[config.mk]
export PLATFORM = ihp-sg13g2
export DESIGN_NAME = teclado_varredura
export DESIGN_NICKNAME = d
export VERILOG_FILES = /design/src/rtl/teclado_varredura.sv
export SDC_FILE = /design/constraint.sdc
export NUM_CORES = 1
export LEC_CHECK = 0
export BUFFER_PORTS_ARGS = -buffer_cell sg13g2_buf_2
export CORE_AREA = 35 35 116 119
export DETAILED_ROUTE_END_ITERATION = 16
export DIE_AREA = 0 0 151 154
export HOLD_SLACK_MARGIN = 0.12
export PLACE_DENSITY_LB_ADDON = 0.2
export SYNTH_ARGS = -nofsm -noshare
export SYNTH_HDL_FRONTEND = slang
export SYNTH_SLANG_ARGS = --single-unit
[constraint.sdc]
create_clock -name clk -period 2.2 [get_ports clk]
set_clock_uncertainty 0.1 [all_clocks]
set_input_delay 0.33 -clock clk [delete_from_list [all_inputs] [get_ports clk]]
set_output_delay 0.33 -clock clk [all_outputs]
set_load 0.02 [all_outputs]
[src/rtl/teclado_varredura.sv]
// teclado_varredura: synchroniser, debouncer and one-hot key pulse generator
// for the four vending-machine selection buttons, plus the inactivity timer.
// Optional build macro TECLADO_TIMEOUT_EN: when defined the timeout timer is
// built and drives tempo; when undefined tempo is tied low and
// TIMEOUT_CYCLES has no effect.

module teclado_varredura #(
  parameter int unsigned DEBOUNCE_CYCLES = 50000,
  parameter int unsigned TIMEOUT_CYCLES  = 250000000
) (
  input  logic       clk,
  input  logic       reset,
  input  logic [3:0] botao_n,
  input  logic       habilita,
  output logic [3:0] tecla,
  output logic       tempo
);

  // state     | meaning
  // OCIOSO    | no key seen; waits for any key pattern
  // FILTRANDO | pattern cand must stay unchanged DEBOUNCE_CYCLES cycles
  // EMITE     | one-cycle key pulse; (re)arms the inactivity timer
  // SOLTAR    | waits for a debounced full release before accepting again

  typedef enum logic [1:0] {OCIOSO, FILTRANDO, EMITE, SOLTAR} estado_t;

  localparam int unsigned   DW      = $clog2(DEBOUNCE_CYCLES);
  localparam logic [DW-1:0] DB_LAST = DW'(DEBOUNCE_CYCLES - 1);

  if (DEBOUNCE_CYCLES < 2 || TIMEOUT_CYCLES < 2) begin : g_param_check
    $error("teclado_varredura: DEBOUNCE_CYCLES and TIMEOUT_CYCLES must be >= 2");
  end

  logic [3:0]    sync1_q, sync2_q;
  logic [3:0]    key_s;
  estado_t       estado_q, estado_d;
  logic [3:0]    cand_q, cand_d;
  logic [DW-1:0] cnt_q, cnt_d;
  logic [3:0]    tecla_q, tecla_d;
  // solto: a debounced release has been seen since reset, so a key that was
  // already held across reset is never reported.
  logic          solto_q, solto_d;
  // vivo: the sync chain has refilled after reset and key_s reflects the pins.
  logic [1:0]    vivo_q, vivo_d;
  logic          cand_1hot;

  assign key_s     = ~sync2_q;
  assign cand_1hot = (cand_q != 4'b0) && ((cand_q & (cand_q - 4'd1)) == 4'b0);

  // Next-state logic for the debounce / emit / release sequence.
  always_comb begin
    estado_d = estado_q;
    cand_d   = cand_q;
    cnt_d    = cnt_q;
    tecla_d  = 4'b0;
    solto_d  = solto_q;
    vivo_d   = {vivo_q[0], 1'b1};
    case (estado_q)
      OCIOSO: begin
        if (!solto_q) begin
          if (!vivo_q[1] || key_s != 4'b0) begin
            cnt_d = '0;
          end else if (cnt_q == DB_LAST) begin
            cnt_d   = '0;
            solto_d = 1'b1;
          end else begin
            cnt_d = cnt_q + DW'(1);
          end
        end else if (key_s != 4'b0) begin
          cand_d   = key_s;
          cnt_d    = '0;
          estado_d = FILTRANDO;
        end
      end
      FILTRANDO: begin
        if (key_s != cand_q) begin
          cnt_d    = '0;
          estado_d = OCIOSO;
        end else if (cnt_q == DB_LAST) begin
          cnt_d    = '0;
          estado_d = (cand_1hot && habilita) ? EMITE : SOLTAR;
        end else begin
          cnt_d = cnt_q + DW'(1);
        end
      end
      EMITE: begin
        tecla_d  = cand_q;
        cnt_d    = '0;
        estado_d = SOLTAR;
      end
      SOLTAR: begin
        if (key_s != 4'b0) begin
          cnt_d = '0;
        end else if (cnt_q == DB_LAST) begin
          cnt_d    = '0;
          estado_d = OCIOSO;
        end else begin
          cnt_d = cnt_q + DW'(1);
        end
      end
      default: estado_d = OCIOSO;
    endcase
  end

  // Synchroniser chain and FSM registers; buttons read as released in reset.
  always_ff @(posedge clk or posedge reset) begin
    if (reset) begin
      sync1_q  <= 4'hF;
      sync2_q  <= 4'hF;
      estado_q <= OCIOSO;
      cand_q   <= 4'b0;
      cnt_q    <= '0;
      tecla_q  <= 4'b0;
      solto_q  <= 1'b0;
      vivo_q   <= 2'b00;
    end else begin
      sync1_q  <= botao_n;
      sync2_q  <= sync1_q;
      estado_q <= estado_d;
      cand_q   <= cand_d;
      cnt_q    <= cnt_d;
      tecla_q  <= tecla_d;
      solto_q  <= solto_d;
      vivo_q   <= vivo_d;
    end
  end

  assign tecla = tecla_q;

`ifdef TECLADO_TIMEOUT_EN
  localparam int unsigned   TW      = $clog2(TIMEOUT_CYCLES);
  localparam logic [TW-1:0] TM_LAST = TW'(TIMEOUT_CYCLES - 1);

  logic [TW-1:0] tmr_q, tmr_d;
  logic          armado_q, armado_d;
  logic          tempo_q, tempo_d;

  // Inactivity timer: habilita low wins, then a new key restarts, then expiry.
  always_comb begin
    tmr_d    = tmr_q;
    armado_d = armado_q;
    tempo_d  = 1'b0;
    if (!habilita) begin
      tmr_d    = '0;
      armado_d = 1'b0;
    end else if (estado_q == EMITE) begin
      tmr_d    = '0;
      armado_d = 1'b1;
    end else if (armado_q) begin
      if (tmr_q == TM_LAST) begin
        tmr_d    = '0;
        armado_d = 1'b0;
        tempo_d  = 1'b1;
      end else begin
        tmr_d = tmr_q + TW'(1);
      end
    end
  end

  // Timer registers; disarmed after reset so no timeout before the first key.
  always_ff @(posedge clk or posedge reset) begin
    if (reset) begin
      tmr_q    <= '0;
      armado_q <= 1'b0;
      tempo_q  <= 1'b0;
    end else begin
      tmr_q    <= tmr_d;
      armado_q <= armado_d;
      tempo_q  <= tempo_d;
    end
  end

  assign tempo = tempo_q;
`else
  assign tempo = 1'b0;
`endif

endmodule
# --- Yosys cells after proc, flatten, opt, wreduce, memory -nomap -nowiden ---
# Cells that the tools add are included.
op_classes:
  n_addsub: 2
  eq_ne: 11
  n_mux: 19
  n_bitwise: 2
  n_reduce_logical: 10
op_table:
  columns: ["op", "count"]
  rows:
  - ["$mux W16", 6]
  - ["$pmux W16 S4", 1]
  - ["$add A16 B1 Y16 const B", 1]
  - ["$eq A16 B16 Y1 const B", 1]
  - ["$mux W2", 6]
  - ["$ne A2 B2 Y1 const B", 4]
  - ["$pmux W2 S4", 1]
  - ["$reduce_bool A4 Y1", 2]
  - ["$ne A3 B3 Y1 const B", 2]
  - ["$reduce_and A5 Y1", 1]
  - ["$and A4 B4 Y4", 1]
  - ["$eq A2 B2 Y1 const B", 2]
  - ["$logic_not A4 Y1", 1]
  - ["$mux W1", 4]
  - ["$mux W4", 1]
  - ["$ne A4 B4 Y1", 1]
  - ["$not A4 Y4", 1]
  - ["$sub A4 B1 Y4 const B", 1]
  - ["$reduce_and A3 Y1", 1]
  - ["$eq A2 B1 Y1 const B", 1]
  - ["$logic_and A1 B1 Y1", 2]
  - ["$logic_not A2 Y1", 1]
  - ["$logic_not A1 Y1", 1]
  - ["$logic_or A1 B1 Y1", 1]
totals:
  ff_bits: 37
  out_inout_bits: 5
  wordCells: 52

# --- Longest topological paths before layout ---
# Gate-level depths: netlist of the first run.
logic_depth:
  word_depth: 9
  depth_mapped: 7
  depth_no_buf: 5

# --- Worst setup path before layout of the first run ---
# OpenSTA, ideal clock, no wires.
synth_path:
  kind: "register -> register"
  from: "register cnt_q[2]"
  to: "register cnt_q[6]"
  arrival_ps: 1056
  t_required_ps: 1979
  setup_slack_ps: 923
  path_stages_with_launch: 7
  n_path_buf: 1
  period_less_slack_ps: 1277
  cell_sequence: "dfrbpq_1 nand4_1 nor4_2 and2_1 buf_8 nor3_2 or3_1"
synth_between:
  elab_chain_len: 5
synth_lines:
  columns: ["element", "line", "text"]
  rows:
  - ["start, declared", "38", "logic [DW-1:0] cnt_q, cnt_d;"]
  - ["start signal, assigned", "121", "cnt_q <= cnt_d;"]
  - ["$add A16 B1 Y16 or $eq A16 B16 Y1 (tied branches)", null, null]
  - ["$mux W16 (*)", "63, 79, 94", null]
  - ["$mux W16", "61", "if (!vivo_q[1] || key_s != 4'b0) begin"]
  - ["$mux W16", "60", "if (!solto_q) begin"]
  - ["$pmux W16 S4 (*)", "58", "case (estado_q)"]
# Mark *: on every way between the ends. The rest lies on a longest branch, timed or not.
# A chain may end at the register's enable or synchronous reset.

# --- Final worst setup path of the first run ---
layout_path:
  from: "register cand_q[1]"
  to: "register cnt_q[12]"
layout_between:
  elab_chain_len: 3
layout_lines:
  columns: ["element", "line", "text"]
  rows:
  - ["start, declared", "37", "logic [3:0] cand_q, cand_d;"]
  - ["start signal, assigned", "120", "cand_q <= cand_d;"]
  - ["$ne A4 B4 Y1", "76", "if (key_s != cand_q) begin"]
  - ["$mux W16", "76", null]
  - ["$pmux W16 S4", "58", null]
# No other way between the ends.

==> metrics, run 1 <==
R2R setup slack 610 ps; max_slew headroom 84.8%; Unique masters post-synth 30; clock tree sinks 37; setup violators final 0; Worst VDD drop 3580 uV; required time of the worst setup path 2200 ps; unrepaired setup endpoints after global routing false; total gr overflow 0; Post-Syn Area per Cell 17.6 sq um; max-slew violation count 0; worst min-delay path category register to register; buffer depth of the longest clock path 2; synth warn 1; status complete, no violations; area leader, netlist dfrbpq_1; Metal4 wire length 150 um; Synth Register Bits 37; main area contributors after synthesis dfrbpq_1, o21ai_1, nand2_1, nand3_1, mux2_1; max-cap violations 0; Cell Rows 21; max-fanout violation count 0; initial antenna violation count 0; Data arrival, critical path 1590 ps; Initial Util a little over half; CP Launch Point cand_q[1]; Via-to-Cell Ratio 6.45; Hold Fails Final Rpt 0; PD cells roughly 330 nW/um^2; largest net degree at the start of global routing 9; H-tree depth 3; Die Area 23300 sq um; Avg WL per Cell 22.5 um; Root Driver buf_4; gr usage total 3.25%; WHS roughly 220 ps; DRT Pass-1 Iters 4; I/O pins 12; IO buf count 10; Tapcells 0; fin crit share 72.4%; Vias 1497; die width 151 um; Worst-Margin Slew 381 ps; critical path type register to register; number of remaining DRC errors 0; total length of routed wires 5220 um; fmax 628 MHz; share of cells above drive strength 1 11.2%; Synth Cell Area ~3500 sq um; share of the synthesized area in the top cell type 52.5%; Final Util 59.7%; post-CTS setup buffers 0; DRT antenna net count 0; pre-CTS setup slack roughly 640 ps; Overall Power about 1.3 mW; FILL cells approximately 340; first-pass GRT wire length 8690 um; RD Place Congestion 0.494; Critical R2R Launch cand_q[1]; Core Box Area 6400 sq um; crit path capture cnt_q[12]; dpl hpwl 3860 um; final net count 238; Reg2Reg Depth 7; startpoint types register; Pleak 176 nW; Synth Net Count 203; CP endpoint kind register; clock transition at the registers of the reported paths approximately 40 ps; final setup margin around 610 ps; Detail Route Metal3 WL 2440 um; CP max FO 8; CTS tree done; total CTS buffers 9; diode count 0; Initial DRC Count just under 100; vias in the first global route 1485; Synth Instances a little under 200; DRT Metal2 WL 2630 um; fin crit period 1590 ps; sequential-to-total area share from yosys stat 52.5%; die height 154 um; setup_tns 0 ps; Clock Latency Late Sink 220 ps; Synth-to-Final Area Change 10.7%; Worst R2R End cnt_q[12]
-- worst min-delay path by stage --
stage               slack, ps  depth (start not counted)    endpoint       start
floorplan                  80                          0  sync2_q[0]  sync1_q[0]
global placement           80                          0   vivo_q[1]   vivo_q[0]
detailed placement         80                          0   vivo_q[1]   vivo_q[0]
CTS                       220                          2     solto_q   vivo_q[1]
global route              240                          1    tecla[3]   cand_q[3]
finish                    220                          1    tecla[3]   cand_q[3]
-- per-stage QoR --
step                      area (sq um)  cells
final                             3820    232
after floorplan                   3450    196
after global routing              3820    232
after CTS                         3820    232
after global placement            3530    211
after detailed placement          3530    211
-- cells by family after synthesis --
group / after synthesis / synth area share (%)
AOI/OAI and AO/OA: 32 / 9.20
xor gates and xnor gates: 5 / 2.10
buffers and inverters: 20 / 5.10
DFF: 37 / 52.5
muxes: 5 / 2.63
other: 2 / 0.420
and+or+nand+nor: 95 / 28.1
-- synth_stat cells --
| library cell | n |
|---|---|
| tiehi | 1 |
| and4_1 | 1 |
| inv_1 | 13 |
| tielo | 1 |
| a22oi_1 | 1 |
| mux2_1 | 5 |
| or2_1 | 3 |
| a21oi_1 | 6 |
| nor4_2 | 4 |
| and3_1 | 1 |
| xor2_1 | 5 |
| nand2_1 | 18 |
| nand3_1 | 11 |
| o21ai_1 | 18 |
| buf_1 | 2 |
| nand3b_1 | 3 |
| nor3_2 | 2 |
| nor2_1 | 8 |
| buf_8 | 2 |
| dfrbpq_1 | 37 |
| or3_1 | 4 |
| nand4_1 | 7 |
| buf_4 | 3 |
| nand2b_1 | 2 |
| and2_1 | 8 |
| nor4_1 | 8 |
| nor3_1 | 9 |
| a21o_1 | 7 |
| nor2b_1 | 1 |
| or4_1 | 5 |
-- metal layers --
metal / share of wire [%] / vias to the layer above / global-route usage [%]
Metal1: - / 793 / -
Metal2: 50 / 665 / 7.41
Metal3: 47 / 39 / 5.73
Metal4: 2.9 / 0 / 0
Metal5: 0 / - / 0
-- cells in the final DEF (no fill, tap or decap), types with 5 or more instances in the layout --
master | netlist | routed
dfrbpq_1 | 37 | 37
o21ai_1 | 18 | 18
nand2_1 | 18 | 18
inv_1 | 13 | 16
nand3_1 | 11 | 11
buf_2 | 0 | 11
buf_1 | 2 | 11
nor3_1 | 9 | 9
buf_4 | 3 | 9
dlygate4sd3_1 | 0 | 9
nor4_1 | 8 | 8
nor2_1 | 8 | 8
and2_1 | 8 | 8
a21o_1 | 7 | 7
nand4_1 | 7 | 7
a21oi_1 | 6 | 6
xor2_1 | 5 | 5
or4_1 | 5 | 5
mux2_1 | 5 | 5
-- final cells by class --
cell class | count | area (sq um) | share of cell area, %
Sequential cell | 37 | 1810 | 47.4
Clock inverter | 3 | 16.3 | 0.427
Tie cell | 2 | 14.5 | 0.380
Clock buffer | 9 | 131 | 3.42
Inverter | 13 | 70.8 | 1.85
Timing Repair Buffer | 31 | 327 | 8.55
Multi-Input combinational cell | 137 | 1450 | 37.9
-- where the power goes --
part / total [mW] / switching [mW] / internal (mW)
combinational: 0.0373 / 0.0183 / 0.0189
sequential: 0.927 / 0.00809 / 0.919
clock: 0.297 / 0.143 / 0.154
-- worst max-delay path, cell delays in order (launching register included) --
cell	delay (ps)
dfrbpq_1	230
xor2_1	130
nor4_1	220
a22oi_1	210
buf_1	180
buf_1	170
o21ai_1	120
a21o_1	120
-- state kept, by name (all words and copies together), names as in the netlist --
| signal | flops |
|---|---|
| cand_q | 4 |
| cnt_q | 16 |
| estado_q | 2 |
| solto_q | 1 |
| sync1_q | 4 |
| sync2_q | 4 |
| tecla | 4 |
| vivo_q | 2 |
-- timing repair --
item                                   CTS  global route
endpoints found under the hold margin    9             0
hold buffers                             9             0
resized for setup                        0             0
Note: power is estimated with default switching activity, not from simulation.
==> inputs of run 2 (changes only) <==
--- a/config.mk
+++ b/config.mk
@@ -5,10 +5,11 @@
 export SDC_FILE = /design/constraint.sdc
 export NUM_CORES = 1
 export LEC_CHECK = 0
+export ABC_AREA = 1
 export BUFFER_PORTS_ARGS = -buffer_cell sg13g2_buf_2
-export CORE_AREA = 35 35 116 119
+export CORE_AREA = 35 35 113 116
 export DETAILED_ROUTE_END_ITERATION = 16
-export DIE_AREA = 0 0 151 154
+export DIE_AREA = 0 0 148 151
 export HOLD_SLACK_MARGIN = 0.12
 export PLACE_DENSITY_LB_ADDON = 0.2
 export SYNTH_ARGS = -nofsm -noshare
==> constraint.sdc (replaced) <==
create_clock -name clk -period 1.5 [get_ports clk]
set_clock_uncertainty 0.1 [all_clocks]
set_input_delay 0.225 -clock clk [delete_from_list [all_inputs] [get_ports clk]]
set_output_delay 0.225 -clock clk [all_outputs]
set_load 0.02 [all_outputs]
==> run 2 against run 1 <==
Core utilization is 1.7 points higher. Largest cell class unchanged. Global-route usage decreased by 0.12 points. Hold slack worse by 2.4 ps. Critical path depth rose by 2.
==> metrics, run 2 <==
Synth Net Count 202 (was 203); Die Area 22300 sq um (was 23300 sq um); total CTS buffers 9 (unchanged); post-CTS setup buffers 0 (unchanged); clock transition at the registers of the reported paths 40 ps (about the same); Worst-Margin Slew 221 ps (was 381 ps); Hold Fails Final Rpt 0 (unchanged); max FFs per register 16 (unchanged); Tapcells 0 (unchanged); Core Box Area 5880 sq um (was 6400 sq um); CP endpoint kind register (unchanged); top-count cell post-synth dfrbpq_1 (unchanged); total length of routed wires 4670 um (was 5220 um); total gr overflow 0 (unchanged); critical path type register to register (unchanged); Top reg by flops cnt_q (unchanged); Unique masters post-synth 25 (was 30); Metal4 wire length 61 um (was 150 um); main flop type after synthesis dfrbpq_1 (unchanged); Final Util 61.4% (was 59.7%); Vias 1270 (was 1497); Data arrival, critical path 1220 ps (was 1590 ps); Reg area 1810 sq um (unchanged); Post-Syn Area per Cell 16.3 sq um (was 17.6 sq um); Post-CTS Resized 0 (unchanged); hold_buf cts 9 (unchanged); commonest non-fill, non-tap cell in the layout dfrbpq_1 (unchanged); fin crit share 81.1% (was 72.4%); CTS tree done (unchanged); DRT antenna net count 0 (unchanged); final setup margin 283 ps (was 608 ps); Worst VDD drop 3100 uV (was 3580 uV); max-slew violation count 0 (unchanged); DRT Metal2 WL 2530 um (was 2630 um); Synth Instances 195 (was 196); Placed Area 3320 sq um (was 3530 sq um); main area contributors after synthesis dfrbpq_1, nand2_1, nor2_1, inv_1, nor3_1 (was dfrbpq_1, o21ai_1, nand2_1, nand3_1, mux2_1); pre-CTS setup slack 284 ps (was 644 ps); die height 151 um (was 154 um); die width 148 um (was 151 um); first-pass GRT wire length 7650 um (was 8690 um); share of the synthesized area in the top cell type 56.9% (was 52.5%); largest net degree at the start of global routing 9 (unchanged); H-tree depth 3 (unchanged); IO buf count 10 (unchanged); area of the multi-input gates 1190 sq um (was 1450 sq um); CP max FO 7 (was 8); clock tree sinks 37 (unchanged); worst min-delay path category register to register (unchanged); Synth Cell Area 3180 sq um (was 3450 sq um); Critical R2R Launch cand_q[1] (unchanged); Initial DRC Count 62 (was 99); initial antenna violation count 0 (unchanged); Via-to-Cell Ratio 5.50 (was 6.45); Initial Util 54.2% (was 53.9%); PD cells 533 nW/um^2 (was 330 nW/um^2); Overall Power 1.93 mW (was 1.26 mW); Pleak 161 nW (was 176 nW); buffer depth of the longest clock path 2 (unchanged); synth warn 1 (unchanged); share of cells above drive strength 1 22.1% (was 11.2%); CP Launch Point cand_q[1] (unchanged); Synth Register Bits 37 (unchanged); fin crit period 1220 ps (was 1590 ps); max_slew headroom 91.2% (was 84.8%); setup_tns 0 ps (unchanged); diode count 0 (unchanged); fmax 822 MHz (was 628 MHz); Synth-to-Final Area Change 13.4% (was 10.7%); RD Place Congestion 0.483 (was 0.494); status complete, no violations (unchanged); Root Driver buf_4 (unchanged); sequential-to-total area share from yosys stat 56.9% (was 52.5%); most frequent cells in the layout dfrbpq_1, nand2_1, inv_1 (was dfrbpq_1, o21ai_1, nand2_1); Detail Route Metal3 WL 2070 um (was 2440 um); Final Instance Area 3610 sq um (was 3820 sq um); vias in the first global route 1315 (was 1485); DRT Pass-1 Iters 4 (unchanged); FILL cells 303 (was 344); gr usage total 3.13% (was 3.25%); Clock Latency Late Sink 230 ps (was 220 ps); setup violators final 0 (unchanged); dpl hpwl 3510 um (was 3860 um); final net count 237 (was 238); I/O pins 12 (unchanged); required time of the worst setup path 1510 ps (was 2200 ps); most common library cells after synthesis dfrbpq_1, nand2_1, nor2_1 (was dfrbpq_1, nand2_1, o21ai_1); max-fanout violation count 0 (unchanged); startpoint types register (unchanged); area leader, netlist dfrbpq_1 (unchanged); HP Start cnt_q[3] (was cand_q[3]); max-cap violations 0 (unchanged); Avg WL per Cell 20.2 um (was 22.5 um); number of remaining DRC errors 0 (unchanged); Cell Rows 20 (was 21); unrepaired setup endpoints after global routing false (unchanged)
==> run 2: changes by cell type after synthesis, moves of 6 or more <==
cell and change:
a21o_1 -7, nand2_1 +16, nor2_2 +7, and2_1 -7
nor2_1 +14, nand2_2 +6, inv_1 +7, nor4_1 -8
nand4_1 -6, o21ai_1 -10
==> run 2: final timing paths <==
kind                         endpoint  slack, ps  cells after the start
max                         cnt_q[14]        280                      9
min                          cnt_q[3]        220                      2
max reg2reg                 cnt_q[14]        280                      9
min reg2reg                  cnt_q[3]        220                      2
max in group asynchronous  sync2_q[2]        560                      5
min in group asynchronous   cnt_q[13]        230                      2
==> run 2: worst max-delay path, cell delays in order, from the launching register on <==
cell and delay (ps):
dfrbpq_1 250, nor2_1 80, nor2_2 50, nand3_1 120
nor2_2 110, nor2b_2 80, nor2b_2 90, nand2_1 80
nand2_2 40, nor2b_2 110
==> run 2: logic make-up after synthesis <==
| kind of cell | count (synthesis) | share of synthesized area, % |
|---|---|---|
| buffers and inverters | 27 | 5.36 |
| other | 2 | 0.456 |
| DFF | 37 | 56.9 |
| and+or+nand+nor | 106 | 29.6 |
| xor gates and xnor gates | 5 | 2.28 |
| muxes | 1 | 0.570 |
| AOI/OAI and AO/OA | 17 | 4.84 |
==> run 2: cell type report <==
cell class / instances / area share (%)
inverters: 26 / 4.52
clock inverters: 3 / 0.452
repair buffers: 25 / 7.94
clock buffers: 9 / 3.62
tie cells: 2 / 0.402
multi-input cells: 129 / 32.9
flip-flops and latches: 37 / 50.2
==> run 2: metrics by stage <==
step           hold slack [ps]  std cells
6_report                   216        231
5_1_grt                    234        231
4_1_cts                    217        231
3_5_place_dp              84.5        210
3_3_place_gp              83.7        209
2_1_floorplan             83.6        195
==> run 2: routing by layer <==
| layer | track usage [%] | vias to the layer above | part of all wire, % |
|---|---|---|---|
| Metal3 | 4.92 | 14 | 44 |
| Metal4 | 0 | 0 | 1.3 |
| Metal1 | - | 716 | - |
| Metal2 | 7.95 | 540 | 54 |
| Metal5 | 0 | - | 0 |
==> run 2: report_power, final <==
group	internal, mW	switching [mW]
Combinational	0.0460	0.0623
Clock	0.225	0.219
Sequential	1.36	0.0135
Total	1.63	0.295
==> inputs of run 3 (changes only) <==
==> constraint.sdc (replaced) <==
create_clock -name clk -period 1.19 [get_ports clk]
set_clock_uncertainty 0.1 [all_clocks]
set_input_delay 0.1785 -clock clk [delete_from_list [all_inputs] [get_ports clk]]
set_output_delay 0.1785 -clock clk [all_outputs]
set_load 0.02 [all_outputs]
==> run 3 against run 2 <==
Total power rose by 27%. Wire length rose by 7.2%. Hold slack got worse by 65 ps. Sequential power increased by 27%. Clock-buffer cell count did not move. Non-clock buffer count is 24 higher. Cell area rose by 8.1%. Global-route usage about the same. Maximum frequency rose by 5.5%. Cell count increased by 10%. Clock power rose by 26%. Critical path type unchanged.
==> metrics, run 3 (synthesis gave the netlist of run 2 again) <==
fin crit share 96.9% (was 81.1%); Pleak 144 nW (was 161 nW); Worst-Margin Slew 227 ps (was 221 ps); final net count 261 (was 237); required time of the worst setup path 1200 ps (was 1510 ps); startpoint types register (unchanged); CP max FO 6 (was 7); commonest non-fill, non-tap cell in the layout buf_1 (was dfrbpq_1); buffer depth of the longest clock path 2 (unchanged); cell family with most CP delay simple AND/OR/NAND/NOR gates (unchanged); share of cells above drive strength 1 31.4% (was 22.1%); Cell Rows 20 (unchanged); Final Util 66.4% (was 61.4%); CP cell instances inv_4 > nand2_2 > nor3_2 > nand2_2 > inv_4 > nor3_2 > and2_2 > nor2_2 > nor3_1 (was nor2_1 > nor2_2 > nand3_1 > nor2_2 > nor2b_2 > nor2b_2 > nand2_1 > nand2_2 > nor2b_2); max incr delay on CP 200 ps (was 250 ps); Root Driver buf_4 (unchanged); Clock Latency Late Sink 220 ps (was 230 ps); RD Place Congestion 0.472 (was 0.483); initial antenna violation count 0 (unchanged); setup violators final 0 (unchanged); clock tree sinks 37 (unchanged); largest net degree at the start of global routing 9 (unchanged); Metal4 wire length 36 um (was 61 um); CP endpoint kind register (unchanged); PD cells 627 nW/um^2 (was 533 nW/um^2); Via-to-Cell Ratio 5.32 (was 5.50); total CTS buffers 9 (unchanged); Detail Route Metal3 WL 2290 um (was 2070 um); Switch Pwr 0.380 mW (was 0.295 mW); Clk pwr share 22.9% (was 23.1%); Initial Util 54.2% (unchanged); max FFs per register 16 (unchanged); most frequent cells in the layout buf_1, nand2_1, dfrbpq_1 (was dfrbpq_1, nand2_1, inv_1); max-fanout violation count 0 (unchanged); CTS tree done (unchanged); DRT antenna net count 0 (unchanged); H-tree depth 3 (unchanged); gr usage total 3.09% (was 3.13%); Avg WL per Cell 19.6 um (was 20.2 um); Worst VDD drop 4720 uV (was 3100 uV); worst min-delay path category input port to async pin (was register to register); diode count 0 (unchanged); Internal 2.07 mW (was 1.63 mW); vias in the first global route 1327 (was 1315); IO buf count 10 (unchanged); total gr overflow 0 (unchanged); part of the power in combinational logic 6.1% (was 5.6%); Final Instance Area 3900 sq um (was 3610 sq um); unrepaired setup endpoints after global routing true (was false); fmax 867 MHz (was 822 MHz); max-slew violation count 0 (unchanged); Critical-path top delay cell dfrbpq_2 (was dfrbpq_1); max-cap violations 0 (unchanged); Initial DRC Count 59 (was 62); total length of routed wires 5000 um (was 4670 um); Vias 1357 (was 1270); crit path buf inv count 2 (was 0); Tapcells 0 (unchanged); Top reg by flops cnt_q (unchanged); DRT Pass-1 Iters 4 (unchanged); Sequential Power Share 71.0% (was 71.3%); Placed Area 3380 sq um (was 3320 sq um); first-pass GRT wire length 7770 um (was 7650 um); critical path type register to register (unchanged); I/O pins 12 (unchanged); number of remaining DRC errors 0 (unchanged); Synth-to-Final Area Change 22.6% (was 13.4%); DRT Metal2 WL 2680 um (was 2530 um); Hold Fails Final Rpt 0 (unchanged); Core Box Area 5880 sq um (unchanged); dpl hpwl 3620 um (was 3510 um); Data arrival, critical path 1160 ps (was 1220 ps); Die Area 22300 sq um (unchanged); clock transition at the registers of the reported paths 40 ps (about the same); switch share 15.5% (was 15.3%); fin crit period 1150 ps (was 1220 ps); status complete, no violations (unchanged); die width 148 um (unchanged); die height 151 um (unchanged); max_slew headroom 91.0% (was 91.2%)
[run 3: changes by cell type in the layout (fill, tap and decap cells not counted), sizes merged]
cell,before,now
buf,25,49
[run 3: layout make-up]
type | count | area (sq um)
clock buffer | 9 | 131
clock inverter | 3 | 16.3
fill | 296 | 1970
inverter | 26 | 167
multi-input combinational | 129 | 1290
sequential | 37 | 1830
tie | 2 | 14.5
timing repair buffer | 49 | 455
[run 3: through the flow]
step	TNS, ps	cells	worst slack (ps)	hold slack (ps)	power [mW]
final	0	255	37.1	151	2.45
after global routing	-209	255	-29.7	155	2.52
after CTS	0	242	4.88	153	2.45
after detailed placement	-243	219	-65.9	84.2	1.87
after global placement	0	219	29.4	83.6	1.86
after floorplan	0	195	60.6	83.6	1.84
[run 3: power by group through the flow]
stage                     clock, mW  combinational (mW)  sequential, mW
after global placement            0               0.112            1.75
after detailed placement          0               0.119            1.75
after global routing          0.616               0.167            1.74
final                         0.560               0.150            1.74
after CTS                     0.571               0.141            1.73
after floorplan                   0              0.0886            1.75
[run 3: final timing paths]
kind	from	end	slack [ps]	depth (start not counted)
min in group clk	habilita	estado_q[0]	200	6
max in group asynchronous	reset	sync2_q[0]	540	3
setup reg to reg	sync2_q[0]	cnt_q[3]	40	9
hold / removal	reset	cnt_q[14]	150	2
hold reg to reg	vivo_q[1]	solto_q	210	2
setup / recovery	sync2_q[0]	cnt_q[3]	40	9
[run 3: repair_timing]
| action | CTS | global route |
|---|---|---|
| hold buffers | 9 | 0 |
| endpoints found under the setup margin | 11 | 15 |
| endpoints found under the hold margin | 9 | 0 |
| pin swaps | 2 | 17 |
| setup buffers | 2 | 14 |
| gates resized for setup | 3 | 30 |
[run 3: metal layers]
metal | GRT usage [%] | part of all wire, % | up-vias
Metal1 | - | - | 763
Metal2 | 7.35 | 53 | 583
Metal3 | 5.24 | 46 | 11
Metal4 | 0 | 0.72 | 0
Metal5 | 0 | 0 | -
